[src/rtl/lead_one_finder.sv]
// lead_one_finder: two-stage pipeline that turns a signed mantissa sum into
// sign + magnitude, finds the index of the magnitude's leading one and passes
// the exponent through. Valid/ready on both sides; back-pressure stalls both
// stages in place (no skid buffer, in_ready is combinational from out_ready).
//
// Stage 1 registers the absolute value plus a per-group summary
// (group non-zero flag and in-group leading-one offset). Stage 2 picks the
// highest non-zero group and combines it with that group's offset.
//
// Optional build macro: LOF_ZERO_FLUSH_EN
//   defined   - a zero-magnitude beat leaves with exp_max = 0 and out_sign = 0
//   undefined - zero beats keep their exponent and sign; only out_zero flags them
module lead_one_finder #(
    parameter int MANT_W = 50,
    parameter int POS_W  = 6,
    parameter int EXP_W  = 8,
    parameter int GRP_W  = 5
) (
    input  logic              clk,
    input  logic              rst_n,
    input  logic              in_valid,
    output logic              in_ready,
    input  logic [MANT_W-1:0] in_mant,
    input  logic [EXP_W-1:0]  in_exp,
    output logic              out_valid,
    input  logic              out_ready,
    output logic              out_sign,
    output logic [MANT_W-1:0] unsign_mant,
    output logic [POS_W-1:0]  leading_pos,
    output logic [EXP_W-1:0]  exp_max,
    output logic              out_zero
);

    localparam int NGRP  = MANT_W / GRP_W;
    localparam int OFF_W = (GRP_W > 1) ? $clog2(GRP_W) : 1;

    logic                       v1;
    logic                       v2;
    logic                       s1_load;
    logic                       s2_load;

    logic [MANT_W-1:0]          mag_c;
    logic [NGRP-1:0]            nz_c;
    logic [NGRP-1:0][OFF_W-1:0] off_c;

    logic                       sign_r;
    logic [MANT_W-1:0]          mag_r;
    logic [EXP_W-1:0]           exp_r;
    logic [NGRP-1:0]            nz_r;
    logic [NGRP-1:0][OFF_W-1:0] off_r;

    logic [POS_W-1:0]           lp_c;
    logic                       zero_c;
    logic                       sign_c;
    logic [EXP_W-1:0]           exp_c;

    // Each stage advances when it is empty or the stage after it is moving.
    assign s2_load   = !v2 || out_ready;
    assign s1_load   = !v1 || s2_load;
    assign in_ready  = s1_load;
    assign out_valid = v2;

    // Absolute value (the most negative input wraps to itself, which is the
    // correct unsigned magnitude) and the per-group leading-one summary.
    always_comb begin
        mag_c = in_mant[MANT_W-1] ? (~in_mant + MANT_W'(1)) : in_mant;
        nz_c  = '0;
        off_c = '0;
        for (int g = 0; g < NGRP; g++) begin
            nz_c[g] = |mag_c[g*GRP_W +: GRP_W];
            for (int i = 0; i < GRP_W; i++) begin
                if (mag_c[g*GRP_W + i]) begin
                    off_c[g] = OFF_W'(i);
                end
            end
        end
    end

    // Stage 1 register: valid bit follows the input handshake, data only on accept.
    always_ff @(posedge clk or negedge rst_n) begin
        if (!rst_n) begin
            v1     <= 1'b0;
            sign_r <= 1'b0;
            mag_r  <= '0;
            exp_r  <= '0;
            nz_r   <= '0;
            off_r  <= '0;
        end else if (s1_load) begin
            v1 <= in_valid;
            if (in_valid) begin
                sign_r <= in_mant[MANT_W-1];
                mag_r  <= mag_c;
                exp_r  <= in_exp;
                nz_r   <= nz_c;
                off_r  <= off_c;
            end
        end
    end

    // Highest non-zero group wins; ascending scan so later hits override.
    always_comb begin
        lp_c   = '0;
        zero_c = 1'b1;
        for (int g = 0; g < NGRP; g++) begin
            if (nz_r[g]) begin
                lp_c   = POS_W'(g*GRP_W) + POS_W'(off_r[g]);
                zero_c = 1'b0;
            end
        end
    end

`ifdef LOF_ZERO_FLUSH_EN
    // A zero result always leaves as +0 with a cleared exponent.
    assign sign_c = sign_r & ~zero_c;
    assign exp_c  = zero_c ? '0 : exp_r;
`else
    assign sign_c = sign_r;
    assign exp_c  = exp_r;
`endif

    // Stage 2 register: drives the outputs directly; holds while stalled.
    always_ff @(posedge clk or negedge rst_n) begin
        if (!rst_n) begin
            v2          <= 1'b0;
            out_sign    <= 1'b0;
            unsign_mant <= '0;
            leading_pos <= '0;
            exp_max     <= '0;
            out_zero    <= 1'b0;
        end else if (s2_load) begin
            v2 <= v1;
            if (v1) begin
                out_sign    <= sign_c;
                unsign_mant <= mag_r;
                leading_pos <= lp_c;
                exp_max     <= exp_c;
                out_zero    <= zero_c;
            end
        end
    end

endmodule

[config.mk]
export PLATFORM = asap7
export DESIGN_NAME = lead_one_finder
export DESIGN_NICKNAME = d
export VERILOG_FILES = /design/src/rtl/lead_one_finder.sv
export SDC_FILE = /design/constraint.sdc
export NUM_CORES = 1
export LEC_CHECK = 0
export BUFFER_PORTS_ARGS = -buffer_cell BUFx2_ASAP7_75t_R
export CAP_MARGIN = 10
export CORE_ASPECT_RATIO = 0.5
export CORE_MARGIN = 1
export CORE_UTILIZATION = 45
export CORNER = TC
export DETAILED_ROUTE_END_ITERATION = 12
export HOLD_SLACK_MARGIN = 15.0
export MAX_ROUTING_LAYER = M5
export PLACE_DENSITY = 0.63
export SYNTH_ARGS = -nofsm -noshare
export SYNTH_HDL_FRONTEND = slang
export SYNTH_SLANG_ARGS = --single-unit
[constraint.sdc]
# times in ps, capacitances in fF
create_clock -name clk -period 374 [get_ports clk]
set_input_delay 18.7 -clock clk [delete_from_list [all_inputs] [get_ports clk]]
set_output_delay 18.7 -clock clk [all_outputs]
set_load 1 [all_outputs]
======== Word level (Yosys, flattened, before mapping) ========
Index checks and enable logic that the tools add are counted.
word-level totals
  register bits ........................... 167
  latch bits .............................. 0
  memory bits (writable) .................. 0
  bits in read-only memories .............. 0
  memories ................................ 0
cells by class
  add/sub/neg operators ................... 10
  $mul .................................... 0
  div/mod/pow operators ................... 0
  order comparisons ....................... 0
  eq/ne operators ......................... 0
  shifts and indexed selects .............. 0
  muxes and demuxes ....................... 61
  bitwise gates (word level) .............. 1
  reductions and logical operators ........ 16
operator list
  cell                     number
  $mux W3                  29
  $mux W6                  9
  $add A50 B1 Y50 const B  1
  $mux W50                 1
  $not A50 Y50             1
  $reduce_or A5 Y1         10
  $mux W1                  20
  $add A5 B3 Y6 const A    3
  $add A6 B3 Y6 const A    3
  $add A4 B3 Y5 const A    2
  $add A3 B3 Y4 const A    1
  $mux W2                  2
  $reduce_and A2 Y1        2
  $logic_not A1 Y1         2
  $logic_or A1 B1 Y1       2

======== Logic depth before layout (Yosys ltp) ========
Gate-level depths: netlist (run 1).
  depth in word-level cells ............... 10
  mapped depth ............................ 10
  depth with buffers taken out ............ 7

======== Worst setup path before layout (run 1) ========
No wires, ideal clock.
  kind .................................... input to register
  start point ............................. input port in_mant[2]
  end point ............................... register nz_r[8]
  library setup time ...................... 28.4 ps
  data arrival time ....................... 308.6 ps
  path slack .............................. 37.0 ps
  stages .................................. 10
  cell sequence ........................... BUFx6f > OR5x1 > BUFx6f > OR3x1 > OR3x1 > BUFx6f > OA21x2 > XNOR2x1 > OA211x2 > AOI22x1
on the way
  cells in the longest elaborated chain, start to end .. 4
RTL lines
  what                  line  RTL
  from (decl)           23    input logic [MANT_W-1:0] in_mant,
  $not A50 Y50          66    mag_c = in_mant[MANT_W-1] ? (~in_mant + MANT_W'(1)) : in_mant;
  $add A50 B1 Y50       66
  $mux W50              66
  $reduce_or A5 Y1      70    nz_c[g] = |mag_c[g*GRP_W +: GRP_W];
  to (signal assigned)  94    nz_r <= nz_c;
  to (decl)             49    logic [NGRP-1:0] nz_r;
Every way passes these cells.
A chain may end at the register's enable or synchronous reset.

======== Worst setup path after layout (run 1) ========
  start point ............................. input port in_mant[4]
  end point ............................... register nz_r[7]
Same word-level chain as after synthesis.

==> impl_metrics.xml, run 1 <==
<?xml version="1.0" encoding="UTF-8"?>
<metrics>
  <group name="worst_setup_path">
    <metric name="startpoint_type" unit="">input pin</metric>
    <metric name="crit_chain" unit="">BUFx2 -&gt; BUFx2 -&gt; OR5x1 -&gt; OR3x1 -&gt; OR4x1 -&gt; OA21x2 -&gt; XOR2x2 -&gt; NOR2x1 -&gt; BUFx2 -&gt; AOI22x1 -&gt; BUFx2</metric>
    <metric name="timing.reg2reg.setup_slack" unit="ps">38</metric>
    <metric name="worst-path-max-fanout" unit="">9</metric>
    <metric name="timing.setup.critical_path_class" unit="">input pin to flip-flop</metric>
    <metric name="path_common_cell" unit="">BUFx2_ASAP7_75t_R</metric>
    <metric name="critPathCaptureType" unit="">flip-flop</metric>
    <metric name="rr_startpoint" unit="">out_valid$_DFFE_PN0P_</metric>
    <metric name="arrival_time_of_data_at_the_critical_path_endpoint" unit="ps">390</metric>
    <metric name="critPathMaxStageDelay" unit="ps">75</metric>
    <metric name="critPathSlowestCell" unit="">OR5x1_ASAP7_75t_R</metric>
    <metric name="critPathRequiredTime" unit="ps">427</metric>
    <metric name="cell_count_of_the_worst_reg_to_reg_path" unit="">5</metric>
    <metric name="rr_endpoint" unit="">off_r[3]$_DFFE_PN0P_</metric>
  </group>
  <group name="sta">
    <metric name="achievable-frequency" unit="GHz">2.966</metric>
    <metric name="finalHoldViolCount" unit="">0</metric>
    <metric name="final_min_period_over_clock_period" unit="">0.9015</metric>
    <metric name="finalSetupTns" unit="ps">0</metric>
    <metric name="grt_setup_unrepaired" unit="">false</metric>
    <metric name="finalSetupViolCount" unit="">0</metric>
    <metric name="worstMarginPinSlew" unit="ps">161.8</metric>
    <metric name="final_period_minus_worst_setup_slack" unit="ps">337.1</metric>
    <metric name="max-slew-margin-rel" unit="">0.4945</metric>
    <metric name="timing_max_transition_violations_final" unit="">0</metric>
    <metric name="clock-skew-final" unit="ps">6.690</metric>
  </group>
  <group name="layout">
    <metric name="design.final.nets" unit="">1422</metric>
    <metric name="layout.cells.most_common_list" unit="">BUFx2_ASAP7_75t_R, DFFASRHQNx1_ASAP7_75t_R, TIEHIx1_ASAP7_75t_R</metric>
    <metric name="fillers" unit="">1521</metric>
    <metric name="most_common_cell_after_layout_fill_and_taps_aside" unit="">BUFx2_ASAP7_75t_R</metric>
    <metric name="area.sequential" unit="um^2">59.52</metric>
    <metric name="post_route_cells_drive_above_1_share" unit="">0.4388</metric>
    <metric name="synthToLayoutAreaGrowth" unit="%">26.88</metric>
    <metric name="area_of_the_multi_input_gates" unit="um^2">63.76</metric>
    <metric name="postLayoutCoreUtil" unit="">0.5851</metric>
    <metric name="antenna_cells_inserted" unit="">0</metric>
  </group>
  <group name="synth">
    <metric name="postSynthAreaPerCell" unit="um^2">0.1435</metric>
    <metric name="postSynthCellCount" unit="">926</metric>
    <metric name="yosys_warnings" unit="">1</metric>
    <metric name="synth_seq_cells" unit="">157</metric>
    <metric name="synth-seq-area-share" unit="">0.4480</metric>
    <metric name="syn_area" unit="um^2">132.8</metric>
    <metric name="asyncSetResetFlopFracSynth" unit="">1.000</metric>
    <metric name="synthDistinctLibCells" unit="">36</metric>
    <metric name="synth_ff_type" unit="">DFFASRHQNx1_ASAP7_75t_R</metric>
  </group>
  <group name="power_and_ir_drop">
    <metric name="static-leakage-power" unit="nW">120.1</metric>
    <metric name="total_power" unit="mW">1.628</metric>
    <metric name="power_report.internal_total" unit="mW">1.141</metric>
    <metric name="pwr_density_cell" unit="mW/mm^2">9661</metric>
    <metric name="share_comb_of_total_power" unit="">0.274</metric>
    <metric name="p_switching" unit="uW">486.7</metric>
    <metric name="vdd_drop_max" unit="mV">3.385</metric>
    <metric name="p_seq_frac" unit="">0.379</metric>
    <metric name="share_clk_of_total_power" unit="">0.347</metric>
    <metric name="switching_share" unit="">0.2989</metric>
  </group>
  <group name="floorplanning">
    <metric name="placement_rows" unit="">44</metric>
    <metric name="die_w" unit="um">26.30</metric>
    <metric name="die_height" unit="um">14.15</metric>
    <metric name="die_area" unit="um^2">372.1</metric>
    <metric name="fp.coreArea" unit="um^2">288.0</metric>
    <metric name="floorplan.initialDensity" unit="">0.4612</metric>
    <metric name="design.portCount" unit="">130</metric>
  </group>
  <group name="clock_tree">
    <metric name="h-tree-depth" unit="">4</metric>
    <metric name="num_cts_buffers" unit="">17</metric>
    <metric name="cts.sink_count" unit="">157</metric>
    <metric name="cts.clk_slew.worst_paths" unit="ps">12</metric>
    <metric name="cts_max_path_buffers" unit="">2</metric>
    <metric name="tritoncts_clock_tree" unit="">built</metric>
    <metric name="clock_tree.root_cell" unit="">BUFx8_ASAP7_75t_R</metric>
    <metric name="clock_latency_reported_for_the_late_side_of_the_worst_skew_pair" unit="ps">79</metric>
  </group>
  <group name="global_route">
    <metric name="wire_length_of_the_first_global_routing_pass" unit="um">4671</metric>
    <metric name="grt_max_degree" unit="">65</metric>
    <metric name="first_global_vias" unit="">9408</metric>
    <metric name="grt_remaining_overflow" unit="">0</metric>
    <metric name="grt.total_usage" unit="">0.1272</metric>
  </group>
  <group name="run">
    <metric name="timing.max_cap.violations" unit="">0</metric>
  </group>
  <group name="drt">
    <metric name="detail_route.iter0.violations" unit="">259</metric>
    <metric name="firstDrtPassIters" unit="">4</metric>
    <metric name="drc" unit="">0</metric>
    <metric name="viasPerCell" unit="">6.901</metric>
    <metric name="wirelength" unit="um">2913</metric>
    <metric name="post_drt_wl_per_cell" unit="um">1.995</metric>
    <metric name="drt.antenna.violating_nets" unit="">0</metric>
    <metric name="routed_via_count" unit="">10080</metric>
  </group>
  <group name="place">
    <metric name="globalplace.congestion" unit="">0.6157</metric>
    <metric name="dpl.hpwl" unit="um">2040</metric>
    <metric name="placement.io_buffers" unit="">129</metric>
  </group>
  <group name="hold_path">
    <metric name="min_to" unit="">off_r[9]$_DFFE_PN0P_</metric>
    <metric name="hold_path.class" unit="">input pin to flip-flop</metric>
    <metric name="whs_path_depth" unit="">5</metric>
    <metric name="hold_path_startpoint" unit="">in_mant[18]</metric>
  </group>
  <group name="outcome">
    <metric name="outcome" unit="">finished, final reports clean</metric>
  </group>
</metrics>
worst max path at each step:
stage                          start                    to  cells past startpoint
6_report                  in_mant[4]   nz_r[7]$_DFFE_PN0P_                     11
5_1_grt        out_valid$_DFFE_PN0P_  off_r[3]$_DFFE_PN0P_                      5
4_1_cts                   in_mant[4]   nz_r[7]$_DFFE_PN0P_                     11
3_5_place_dp              in_mant[4]   nz_r[8]$_DFFE_PN0P_                      9
3_3_place_gp              in_mant[4]   nz_r[8]$_DFFE_PN0P_                      9
2_1_floorplan             in_mant[2]   nz_r[8]$_DFFE_PN0P_                     10
per-stage QoR:
step / cell area, um^2 / hold WS, ps / worst slack, ps / cells
after detailed placement: 149.7 / 36.40 / 1.773 / 1264
final: 168.5 / 19.52 / 36.85 / 1460
after CTS: 168.5 / 15.09 / 43.35 / 1460
after floorplan: 139.7 / -2.463 / 37.03 / 1082
after global routing: 168.5 / 16.19 / 28.57 / 1460
after global placement: 149.7 / 35.94 / 4.389 / 1264
power by group through the flow:
stage          Sequential (mW)  Clock, mW  Combinational (mW)
2_1_floorplan            0.614          0               0.307
3_3_place_gp             0.624          0               0.406
3_5_place_dp             0.625          0               0.409
4_1_cts                  0.617      0.572               0.447
5_1_grt                  0.622      0.589               0.472
6_report                 0.617      0.565               0.446
state kept, by name, summed over array words and instances, names as in the netlist, 6 cells and up:
name and cells:
exp_c 8, off_r 20, unsign_mant 50, nz_r 10, leading_pos 6, mag_r 50
exp_max 8
logic make-up (layout without fill, tap and decap cells):
family | after synthesis | in the layout | synth area share
AO/OA/AOI/OAI | 273 | 273 | 0.2283
AND/OR/NAND/NOR | 266 | 266 | 0.1813
XOR/XNOR | 58 | 58 | 0.07035
flip-flops | 157 | 157 | 0.4480
buffers and inverters | 171 | 461 | 0.07167
other | 1 | 157 | 0.0003293
final cells by class:
| class | instances | share of cell area |
|---|---|---|
| multi-input combinational | 597 | 0.3783 |
| sequential | 157 | 0.3531 |
| timing repair buffer | 318 | 0.1435 |
| tie | 157 | 0.04074 |
| clock buffer | 22 | 0.03564 |
| inverter | 112 | 0.02907 |
| tap | 88 | 0.01522 |
| clock inverter | 9 | 0.004412 |
cells in the mapped netlist (all sizes together) (12+ instances only):
cell type	instances	area (um^2)
AO21	41	3.601
NAND2	100	8.748
AND3	15	1.312
AND2	32	2.799
AOI21	30	3.499
OA21	126	12.86
OA211	16	1.866
NOR2	22	1.925
XNOR2	41	6.619
OR4	29	2.960
OAI21	17	1.983
OR2	12	1.050
BUF	59	4.622
INV	112	4.899
DFFASRHQN	157	59.52
OR3	41	3.587
XOR2	17	2.726
critical path: cells and delay by family:
family	cells	cell delay (ps)
AND/OR/NAND/NOR	4	198
buffers and inverters	4	78
AO/OA/AOI/OAI	2	52
XOR/XNOR	1	39
routing by layer:
metal | vias to the layer above | track usage | routed length, um
M1 | 3817 | - | -
M2 | 5604 | 0.2384 | 1201
M3 | 540 | 0.1874 | 1366
M4 | 115 | 0.02466 | 230
M5 | 0 | 0.02869 | 115
M6 | 0 | - | 0
M7 | - | - | 0
timing repair:
action	in CTS	in global routing
setup buffers	0	0
hold endpoints to repair	151	0
hold buffers	165	0
Note: power is estimated with default switching activity, not from simulation.
==> run 2: changes to the inputs <==
BUFFER_PORTS_ARGS = unset   (was -buffer_cell BUFx2_ASAP7_75t_R)
DONT_BUFFER_PORTS = 1   (was unset)
PLACE_DENSITY = 0.59   (was 0.63)
==> impl_metrics.xml, run 2 (synthesis gave the netlist of run 1 again) <==
<?xml version="1.0" encoding="UTF-8"?>
<metrics>
  <group name="outcome">
    <metric name="outcome" unit="">complete, but fails checks</metric>
    <metric name="violations" unit="">slew limit</metric>
  </group>
  <group name="drt">
    <metric name="m3RoutedLength" unit="um">1466</metric>
    <metric name="drc" unit="">0</metric>
    <metric name="wirelength" unit="um">3087</metric>
    <metric name="viasPerCell" unit="">7.166</metric>
    <metric name="dr_wl_m4" unit="um">258</metric>
    <metric name="wl_m2" unit="um">1236</metric>
    <metric name="drt.antenna.violating_nets" unit="">0</metric>
    <metric name="firstDrtPassIters" unit="">4</metric>
    <metric name="post_drt_wl_per_cell" unit="um">2.183</metric>
    <metric name="detail_route.iter0.violations" unit="">287</metric>
    <metric name="routed_via_count" unit="">10130</metric>
  </group>
  <group name="power_and_ir_drop">
    <metric name="static-leakage-power" unit="nW">116.7</metric>
    <metric name="pwr_density_cell" unit="mW/mm^2">9793</metric>
    <metric name="total_power" unit="mW">1.619</metric>
    <metric name="vdd_drop_max" unit="mV">4.204</metric>
  </group>
  <group name="sta">
    <metric name="timing_max_transition_violations_final" unit="">60</metric>
    <metric name="final_min_period_over_clock_period" unit="">0.9212</metric>
    <metric name="achievable-frequency" unit="GHz">2.903</metric>
    <metric name="worst_hold_slack" unit="ps">12.70</metric>
    <metric name="clock-skew-final" unit="ps">6.175</metric>
    <metric name="finalSetupViolCount" unit="">0</metric>
    <metric name="max-slew-margin-rel" unit="">-0.2587</metric>
    <metric name="grt_setup_unrepaired" unit="">false</metric>
    <metric name="final_period_minus_worst_setup_slack" unit="ps">344.5</metric>
    <metric name="finalHoldViolCount" unit="">0</metric>
    <metric name="worstMarginPinSlew" unit="ps">402.8</metric>
    <metric name="finalSetupTns" unit="ps">0</metric>
  </group>
  <group name="worst_setup_path">
    <metric name="startpoint_type" unit="">input pin</metric>
    <metric name="worst-path-max-fanout" unit="">20</metric>
    <metric name="arrival_time_of_data_at_the_critical_path_endpoint" unit="ps">411</metric>
    <metric name="critPathCaptureType" unit="">flip-flop</metric>
    <metric name="critPathRequiredTime" unit="ps">440</metric>
    <metric name="timing.setup.critical_path_class" unit="">input pin to flip-flop</metric>
  </group>
  <group name="global_route">
    <metric name="grt_remaining_overflow" unit="">0</metric>
    <metric name="grt.total_usage" unit="">0.1326</metric>
    <metric name="first_global_vias" unit="">9186</metric>
    <metric name="grt_max_degree" unit="">158</metric>
    <metric name="wire_length_of_the_first_global_routing_pass" unit="um">4795</metric>
  </group>
  <group name="layout">
    <metric name="most_common_cell_after_layout_fill_and_taps_aside" unit="">BUFx2_ASAP7_75t_R</metric>
    <metric name="fillers" unit="">1576</metric>
    <metric name="post_route_cells_drive_above_1_share" unit="">0.4193</metric>
    <metric name="reg_top3" unit="">mag_r x50, unsign_mant x50, off_r x20</metric>
    <metric name="synthToLayoutAreaGrowth" unit="%">24.45</metric>
    <metric name="final_cell_count_no_fill" unit="">1414</metric>
    <metric name="antenna_cells_inserted" unit="">0</metric>
    <metric name="design.final.nets" unit="">1375</metric>
    <metric name="layout.cells.most_common_list" unit="">BUFx2_ASAP7_75t_R, DFFASRHQNx1_ASAP7_75t_R, TIEHIx1_ASAP7_75t_R</metric>
  </group>
  <group name="place">
    <metric name="globalplace.congestion" unit="">0.6331</metric>
    <metric name="placement.io_buffers" unit="">0</metric>
    <metric name="placed_cells" unit="">1125</metric>
    <metric name="dpl.hpwl" unit="um">1964</metric>
  </group>
  <group name="floorplanning">
    <metric name="die_w" unit="um">26.30</metric>
    <metric name="die_height" unit="um">14.15</metric>
    <metric name="design.portCount" unit="">130</metric>
    <metric name="placement_rows" unit="">44</metric>
    <metric name="die_area" unit="um^2">372.1</metric>
    <metric name="fp.coreArea" unit="um^2">288.0</metric>
    <metric name="floorplan.initialDensity" unit="">0.4612</metric>
  </group>
  <group name="clock_tree">
    <metric name="cts_setup_buffers" unit="">0</metric>
    <metric name="clock_latency_reported_for_the_late_side_of_the_worst_skew_pair" unit="ps">80</metric>
    <metric name="cts.clk_slew.worst_paths" unit="ps">13</metric>
    <metric name="cts_max_path_buffers" unit="">2</metric>
    <metric name="cts_hold_buffers" unit="">233</metric>
    <metric name="cts.sink_count" unit="">157</metric>
    <metric name="tritoncts_clock_tree" unit="">built</metric>
    <metric name="h-tree-depth" unit="">4</metric>
    <metric name="clock_tree.root_cell" unit="">BUFx8_ASAP7_75t_R</metric>
    <metric name="num_cts_buffers" unit="">17</metric>
  </group>
  <group name="run">
    <metric name="timing.max_cap.violations" unit="">0</metric>
  </group>
  <group name="hold_path">
    <metric name="hold_path.class" unit="">input pin to async pin</metric>
  </group>
</metrics>
## run 2: path summary, 6_finish.rpt
check,from,end,slack (ps),cells past startpoint
worst max-delay path,in_mant[7],nz_r[6]$_DFFE_PN0P_,29,13
max in group asynchronous,rst_n,unsign_mant[36]$_DFFE_PN0P_,211,5
min in group clk,in_mant[37],off_r[21]$_DFFE_PN0P_,18,5
worst min-delay path,rst_n,unsign_mant[17]$_DFFE_PN0P_,13,5
worst max register to register,out_valid$_DFFE_PN0P_,mag_r[15]$_DFFE_PN0P_,46,5
worst min register to register,off_r[1]$_DFFE_PN0P_,off_r[1]$_DFFE_PN0P_,58,1
## run 2: area by class of cell
cell class | instances | area, um^2 | share of cell area
tie | 157 | 6.867 | 0.04154
multi-input combinational | 597 | 63.76 | 0.3857
tap | 88 | 2.566 | 0.01552
clock inverter | 11 | 1.210 | 0.007320
sequential | 157 | 59.52 | 0.3600
inverter | 112 | 4.899 | 0.02963
clock buffer | 21 | 5.934 | 0.03589
timing repair buffer | 271 | 20.57 | 0.1244
## run 2: report_power, final
part / total [mW] / switching (mW) / internal (mW)
Sequential: 0.617 / 0.0579 / 0.559
Clock: 0.582 / 0.234 / 0.348
Combinational: 0.420 / 0.201 / 0.219
Total: 1.62 / 0.493 / 1.13
## run 2: per-layer routing
metal  vias up  global-route usage  part of all wire
M2        5705              0.2401              0.40
M1        3721                   -                 -
M5           0             0.02565             0.041
M4         127             0.03083             0.084
M7           -                   -                 0
M6           0                   -                 0
M3         580              0.2017              0.47
## run 2: stage by stage
| step | setup WS (ps) | utilization | cell area (um^2) |
|---|---|---|---|
| CTS | 35.75 | 0.5679 | 163.6 |
| finish | 29.47 | 0.5740 | 165.3 |
| floorplan | 37.03 | - | 139.7 |
| global placement | 16.80 | 0.4834 | 139.2 |
| global route | 28.36 | 0.5740 | 165.3 |
| detailed placement | 13.60 | 0.4834 | 139.2 |
## run 2: critical path, stage by stage
cell,delay [ps]
BUFx2_ASAP7_75t_R,15
BUFx2_ASAP7_75t_R,26
OR4x1_ASAP7_75t_R,56
OR3x1_ASAP7_75t_R,43
OR3x1_ASAP7_75t_R,32
BUFx3_ASAP7_75t_R,35
OA21x2_ASAP7_75t_R,33
XOR2x2_ASAP7_75t_R,27
BUFx2_ASAP7_75t_R,20
OR4x1_ASAP7_75t_R,37
BUFx2_ASAP7_75t_R,20
OA22x2_ASAP7_75t_R,25
BUFx2_ASAP7_75t_R,18
==> run 3: changes to the inputs <==
==> constraint.sdc (replaced) <==
# times in ps, capacitances in fF
create_clock -name clk -period 374 [get_ports clk]
set_input_delay 18.7 -clock clk [delete_from_list [all_inputs] [get_ports clk]]
set_output_delay 18.7 -clock clk [all_outputs]
set_load 10 [all_outputs]
==> impl_metrics.xml, run 3 (synthesis gave the netlist of run 1 again) <==
<?xml version="1.0" encoding="UTF-8"?>
<metrics>
  <group name="outcome">
    <metric name="outcome" unit="">finished, final reports clean</metric>
  </group>
  <group name="run">
    <metric name="timing.max_cap.violations" unit="">0</metric>
  </group>
  <group name="layout">
    <metric name="most_common_cell_after_layout_fill_and_taps_aside" unit="">BUFx2_ASAP7_75t_R</metric>
    <metric name="reg_top3" unit="">mag_r x50, unsign_mant x50, off_r x20</metric>
    <metric name="synthToLayoutAreaGrowth" unit="%">25.85</metric>
    <metric name="layout.cells.most_common_list" unit="">BUFx2_ASAP7_75t_R, DFFASRHQNx1_ASAP7_75t_R, TIEHIx1_ASAP7_75t_R</metric>
    <metric name="post_route_cells_drive_above_1_share" unit="">0.4241</metric>
    <metric name="antenna_cells_inserted" unit="">0</metric>
    <metric name="design.final.nets" unit="">1386</metric>
    <metric name="final_cell_count_no_fill" unit="">1425</metric>
  </group>
  <group name="clock_tree">
    <metric name="cts.clk_slew.worst_paths" unit="ps">13</metric>
    <metric name="cts.sink_count" unit="">157</metric>
    <metric name="h-tree-depth" unit="">4</metric>
    <metric name="cts_max_path_buffers" unit="">2</metric>
    <metric name="tritoncts_clock_tree" unit="">built</metric>
    <metric name="num_cts_buffers" unit="">17</metric>
    <metric name="cts_setup_buffers" unit="">0</metric>
    <metric name="clock_latency_reported_for_the_late_side_of_the_worst_skew_pair" unit="ps">80</metric>
    <metric name="clock_tree.root_cell" unit="">BUFx8_ASAP7_75t_R</metric>
    <metric name="cts_hold_buffers" unit="">234</metric>
  </group>
  <group name="hold_path">
    <metric name="hold_path.class" unit="">input pin to flip-flop</metric>
  </group>
  <group name="floorplanning">
    <metric name="die_height" unit="um">14.15</metric>
    <metric name="die_area" unit="um^2">372.1</metric>
    <metric name="die_w" unit="um">26.30</metric>
    <metric name="design.portCount" unit="">130</metric>
    <metric name="floorplan.initialDensity" unit="">0.4612</metric>
    <metric name="placement_rows" unit="">44</metric>
    <metric name="fp.coreArea" unit="um^2">288.0</metric>
  </group>
  <group name="worst_setup_path">
    <metric name="timing.setup.critical_path_class" unit="">input pin to flip-flop</metric>
    <metric name="arrival_time_of_data_at_the_critical_path_endpoint" unit="ps">405</metric>
    <metric name="crit_end" unit="">nz_r[9]$_DFFE_PN0P_</metric>
    <metric name="rr_endpoint" unit="">mag_r[1]$_DFFE_PN0P_</metric>
    <metric name="critPathCaptureType" unit="">flip-flop</metric>
    <metric name="startpoint_type" unit="">input pin</metric>
    <metric name="worst-path-max-fanout" unit="">7</metric>
    <metric name="timing.critical_path.from" unit="">in_mant[7]</metric>
    <metric name="timing.reg2reg.setup_slack" unit="ps">40</metric>
    <metric name="critPathRequiredTime" unit="ps">429</metric>
    <metric name="cell_count_of_the_worst_reg_to_reg_path" unit="">8</metric>
    <metric name="rr_startpoint" unit="">out_valid$_DFFE_PN0P_</metric>
  </group>
  <group name="power_and_ir_drop">
    <metric name="power_report.internal_total" unit="mW">1.126</metric>
    <metric name="p_seq_frac" unit="">0.342</metric>
    <metric name="share_clk_of_total_power" unit="">0.327</metric>
    <metric name="share_comb_of_total_power" unit="">0.331</metric>
    <metric name="pwr_density_cell" unit="mW/mm^2">10750</metric>
    <metric name="vdd_drop_max" unit="mV">4.345</metric>
    <metric name="total_power" unit="mW">1.797</metric>
    <metric name="p_switching" unit="uW">670.6</metric>
    <metric name="switching_share" unit="">0.3731</metric>
    <metric name="static-leakage-power" unit="nW">119.4</metric>
  </group>
  <group name="drt">
    <metric name="drc" unit="">0</metric>
    <metric name="drt.antenna.violating_nets" unit="">0</metric>
    <metric name="routed_via_count" unit="">10240</metric>
    <metric name="m3RoutedLength" unit="um">1505</metric>
    <metric name="wl_m2" unit="um">1219</metric>
    <metric name="wirelength" unit="um">3125</metric>
    <metric name="detail_route.iter0.violations" unit="">199</metric>
    <metric name="dr_wl_m4" unit="um">272</metric>
    <metric name="firstDrtPassIters" unit="">4</metric>
    <metric name="viasPerCell" unit="">7.185</metric>
    <metric name="post_drt_wl_per_cell" unit="um">2.193</metric>
  </group>
  <group name="sta">
    <metric name="max-slew-margin-rel" unit="">0.2177</metric>
    <metric name="timing_max_transition_violations_final" unit="">0</metric>
    <metric name="finalSetupTns" unit="ps">0</metric>
    <metric name="worst_hold_slack" unit="ps">19.92</metric>
    <metric name="achievable-frequency" unit="GHz">2.858</metric>
    <metric name="final_period_minus_worst_setup_slack" unit="ps">349.9</metric>
    <metric name="grt_setup_unrepaired" unit="">false</metric>
    <metric name="final_min_period_over_clock_period" unit="">0.9355</metric>
    <metric name="worstMarginPinSlew" unit="ps">250.3</metric>
    <metric name="finalSetupViolCount" unit="">0</metric>
    <metric name="final.setup.worst_slack" unit="ps">24.12</metric>
    <metric name="clock-skew-final" unit="ps">6.516</metric>
    <metric name="finalHoldViolCount" unit="">0</metric>
  </group>
  <group name="place">
    <metric name="dpl.hpwl" unit="um">1944</metric>
    <metric name="placement.io_buffers" unit="">0</metric>
    <metric name="placed_cells" unit="">1126</metric>
    <metric name="pre_cts_slack" unit="ps">13.91</metric>
    <metric name="globalplace.congestion" unit="">0.5905</metric>
  </group>
  <group name="global_route">
    <metric name="first_global_vias" unit="">9258</metric>
    <metric name="grt_max_degree" unit="">158</metric>
    <metric name="grt.total_usage" unit="">0.1329</metric>
    <metric name="wire_length_of_the_first_global_routing_pass" unit="um">4820</metric>
    <metric name="grt_remaining_overflow" unit="">0</metric>
  </group>
</metrics>
run 3: cell types whose count changed in the layout (fill, tap and decap cells not counted), sizes merged:
cell and change:
INV +2, BUF +9
run 3: layout make-up:
class	count	area, um^2
Tap cell	88	2.566
Inverter	112	4.899
Sequential cell	157	59.52
Clock inverter	13	1.531
Timing Repair Buffer	282	22.35
Multi-Input combinational cell	597	63.76
Clock buffer	19	5.686
Fill cell	1614	120.9
Tie cell	157	6.867
run 3: per-stage QoR:
step	utilization	area (um^2)
after floorplan	-	139.7
after CTS	0.5695	164.0
after detailed placement	0.4845	139.6
after global placement	0.4845	139.6
final	0.5804	167.2
after global routing	0.5804	167.2
run 3: worst max-delay path, cell delays in order:
cell and delay (ps):
BUFx2_ASAP7_75t_R 15, BUFx2_ASAP7_75t_R 26, OR4x1_ASAP7_75t_R 54, OR3x1_ASAP7_75t_R 42
OR4x1_ASAP7_75t_R 65, OA31x2_ASAP7_75t_R 36, XNOR2x2_ASAP7_75t_R 26, BUFx2_ASAP7_75t_R 18
BUFx2_ASAP7_75t_R 20, AO32x1_ASAP7_75t_R 29, BUFx2_ASAP7_75t_R 20, NAND2x1_ASAP7_75t_R 9
BUFx2_ASAP7_75t_R 19
run 3: power by group through the flow:
stage / registers (mW) / clock network, mW / logic [mW]
floorplan: 0.614 / 0 / 0.474
global placement: 0.624 / 0 / 0.490
detailed placement: 0.624 / 0 / 0.492
CTS: 0.616 / 0.592 / 0.583
global route: 0.621 / 0.611 / 0.617
finish: 0.615 / 0.587 / 0.594
run 3: how the worst min path moves through the flow:
stage                                        endpoint  depth (start not counted)         from
after CTS                        exp_c[6]$_DFFE_PN0P_                          3    in_exp[6]
after detailed placement  unsign_mant[15]$_DFFE_PN0P_                          0        rst_n
after floorplan                  exp_c[0]$_DFFE_PN0P_                          0        rst_n
after global routing            mag_r[42]$_DFFE_PN0P_                          6  in_mant[42]
after global placement    unsign_mant[15]$_DFFE_PN0P_                          0        rst_n
final                           off_r[10]$_DFFE_PN0P_                          5  in_mant[18]
run 3: layer usage:
layer  GRT usage  share of wire  up-vias
M1             -              -     3744
M2        0.2374           0.39     5824
M3        0.2053           0.48      556
M4       0.03113          0.087      115
M5       0.02486          0.041        0
M6             -              0        0
M7             -              0        -
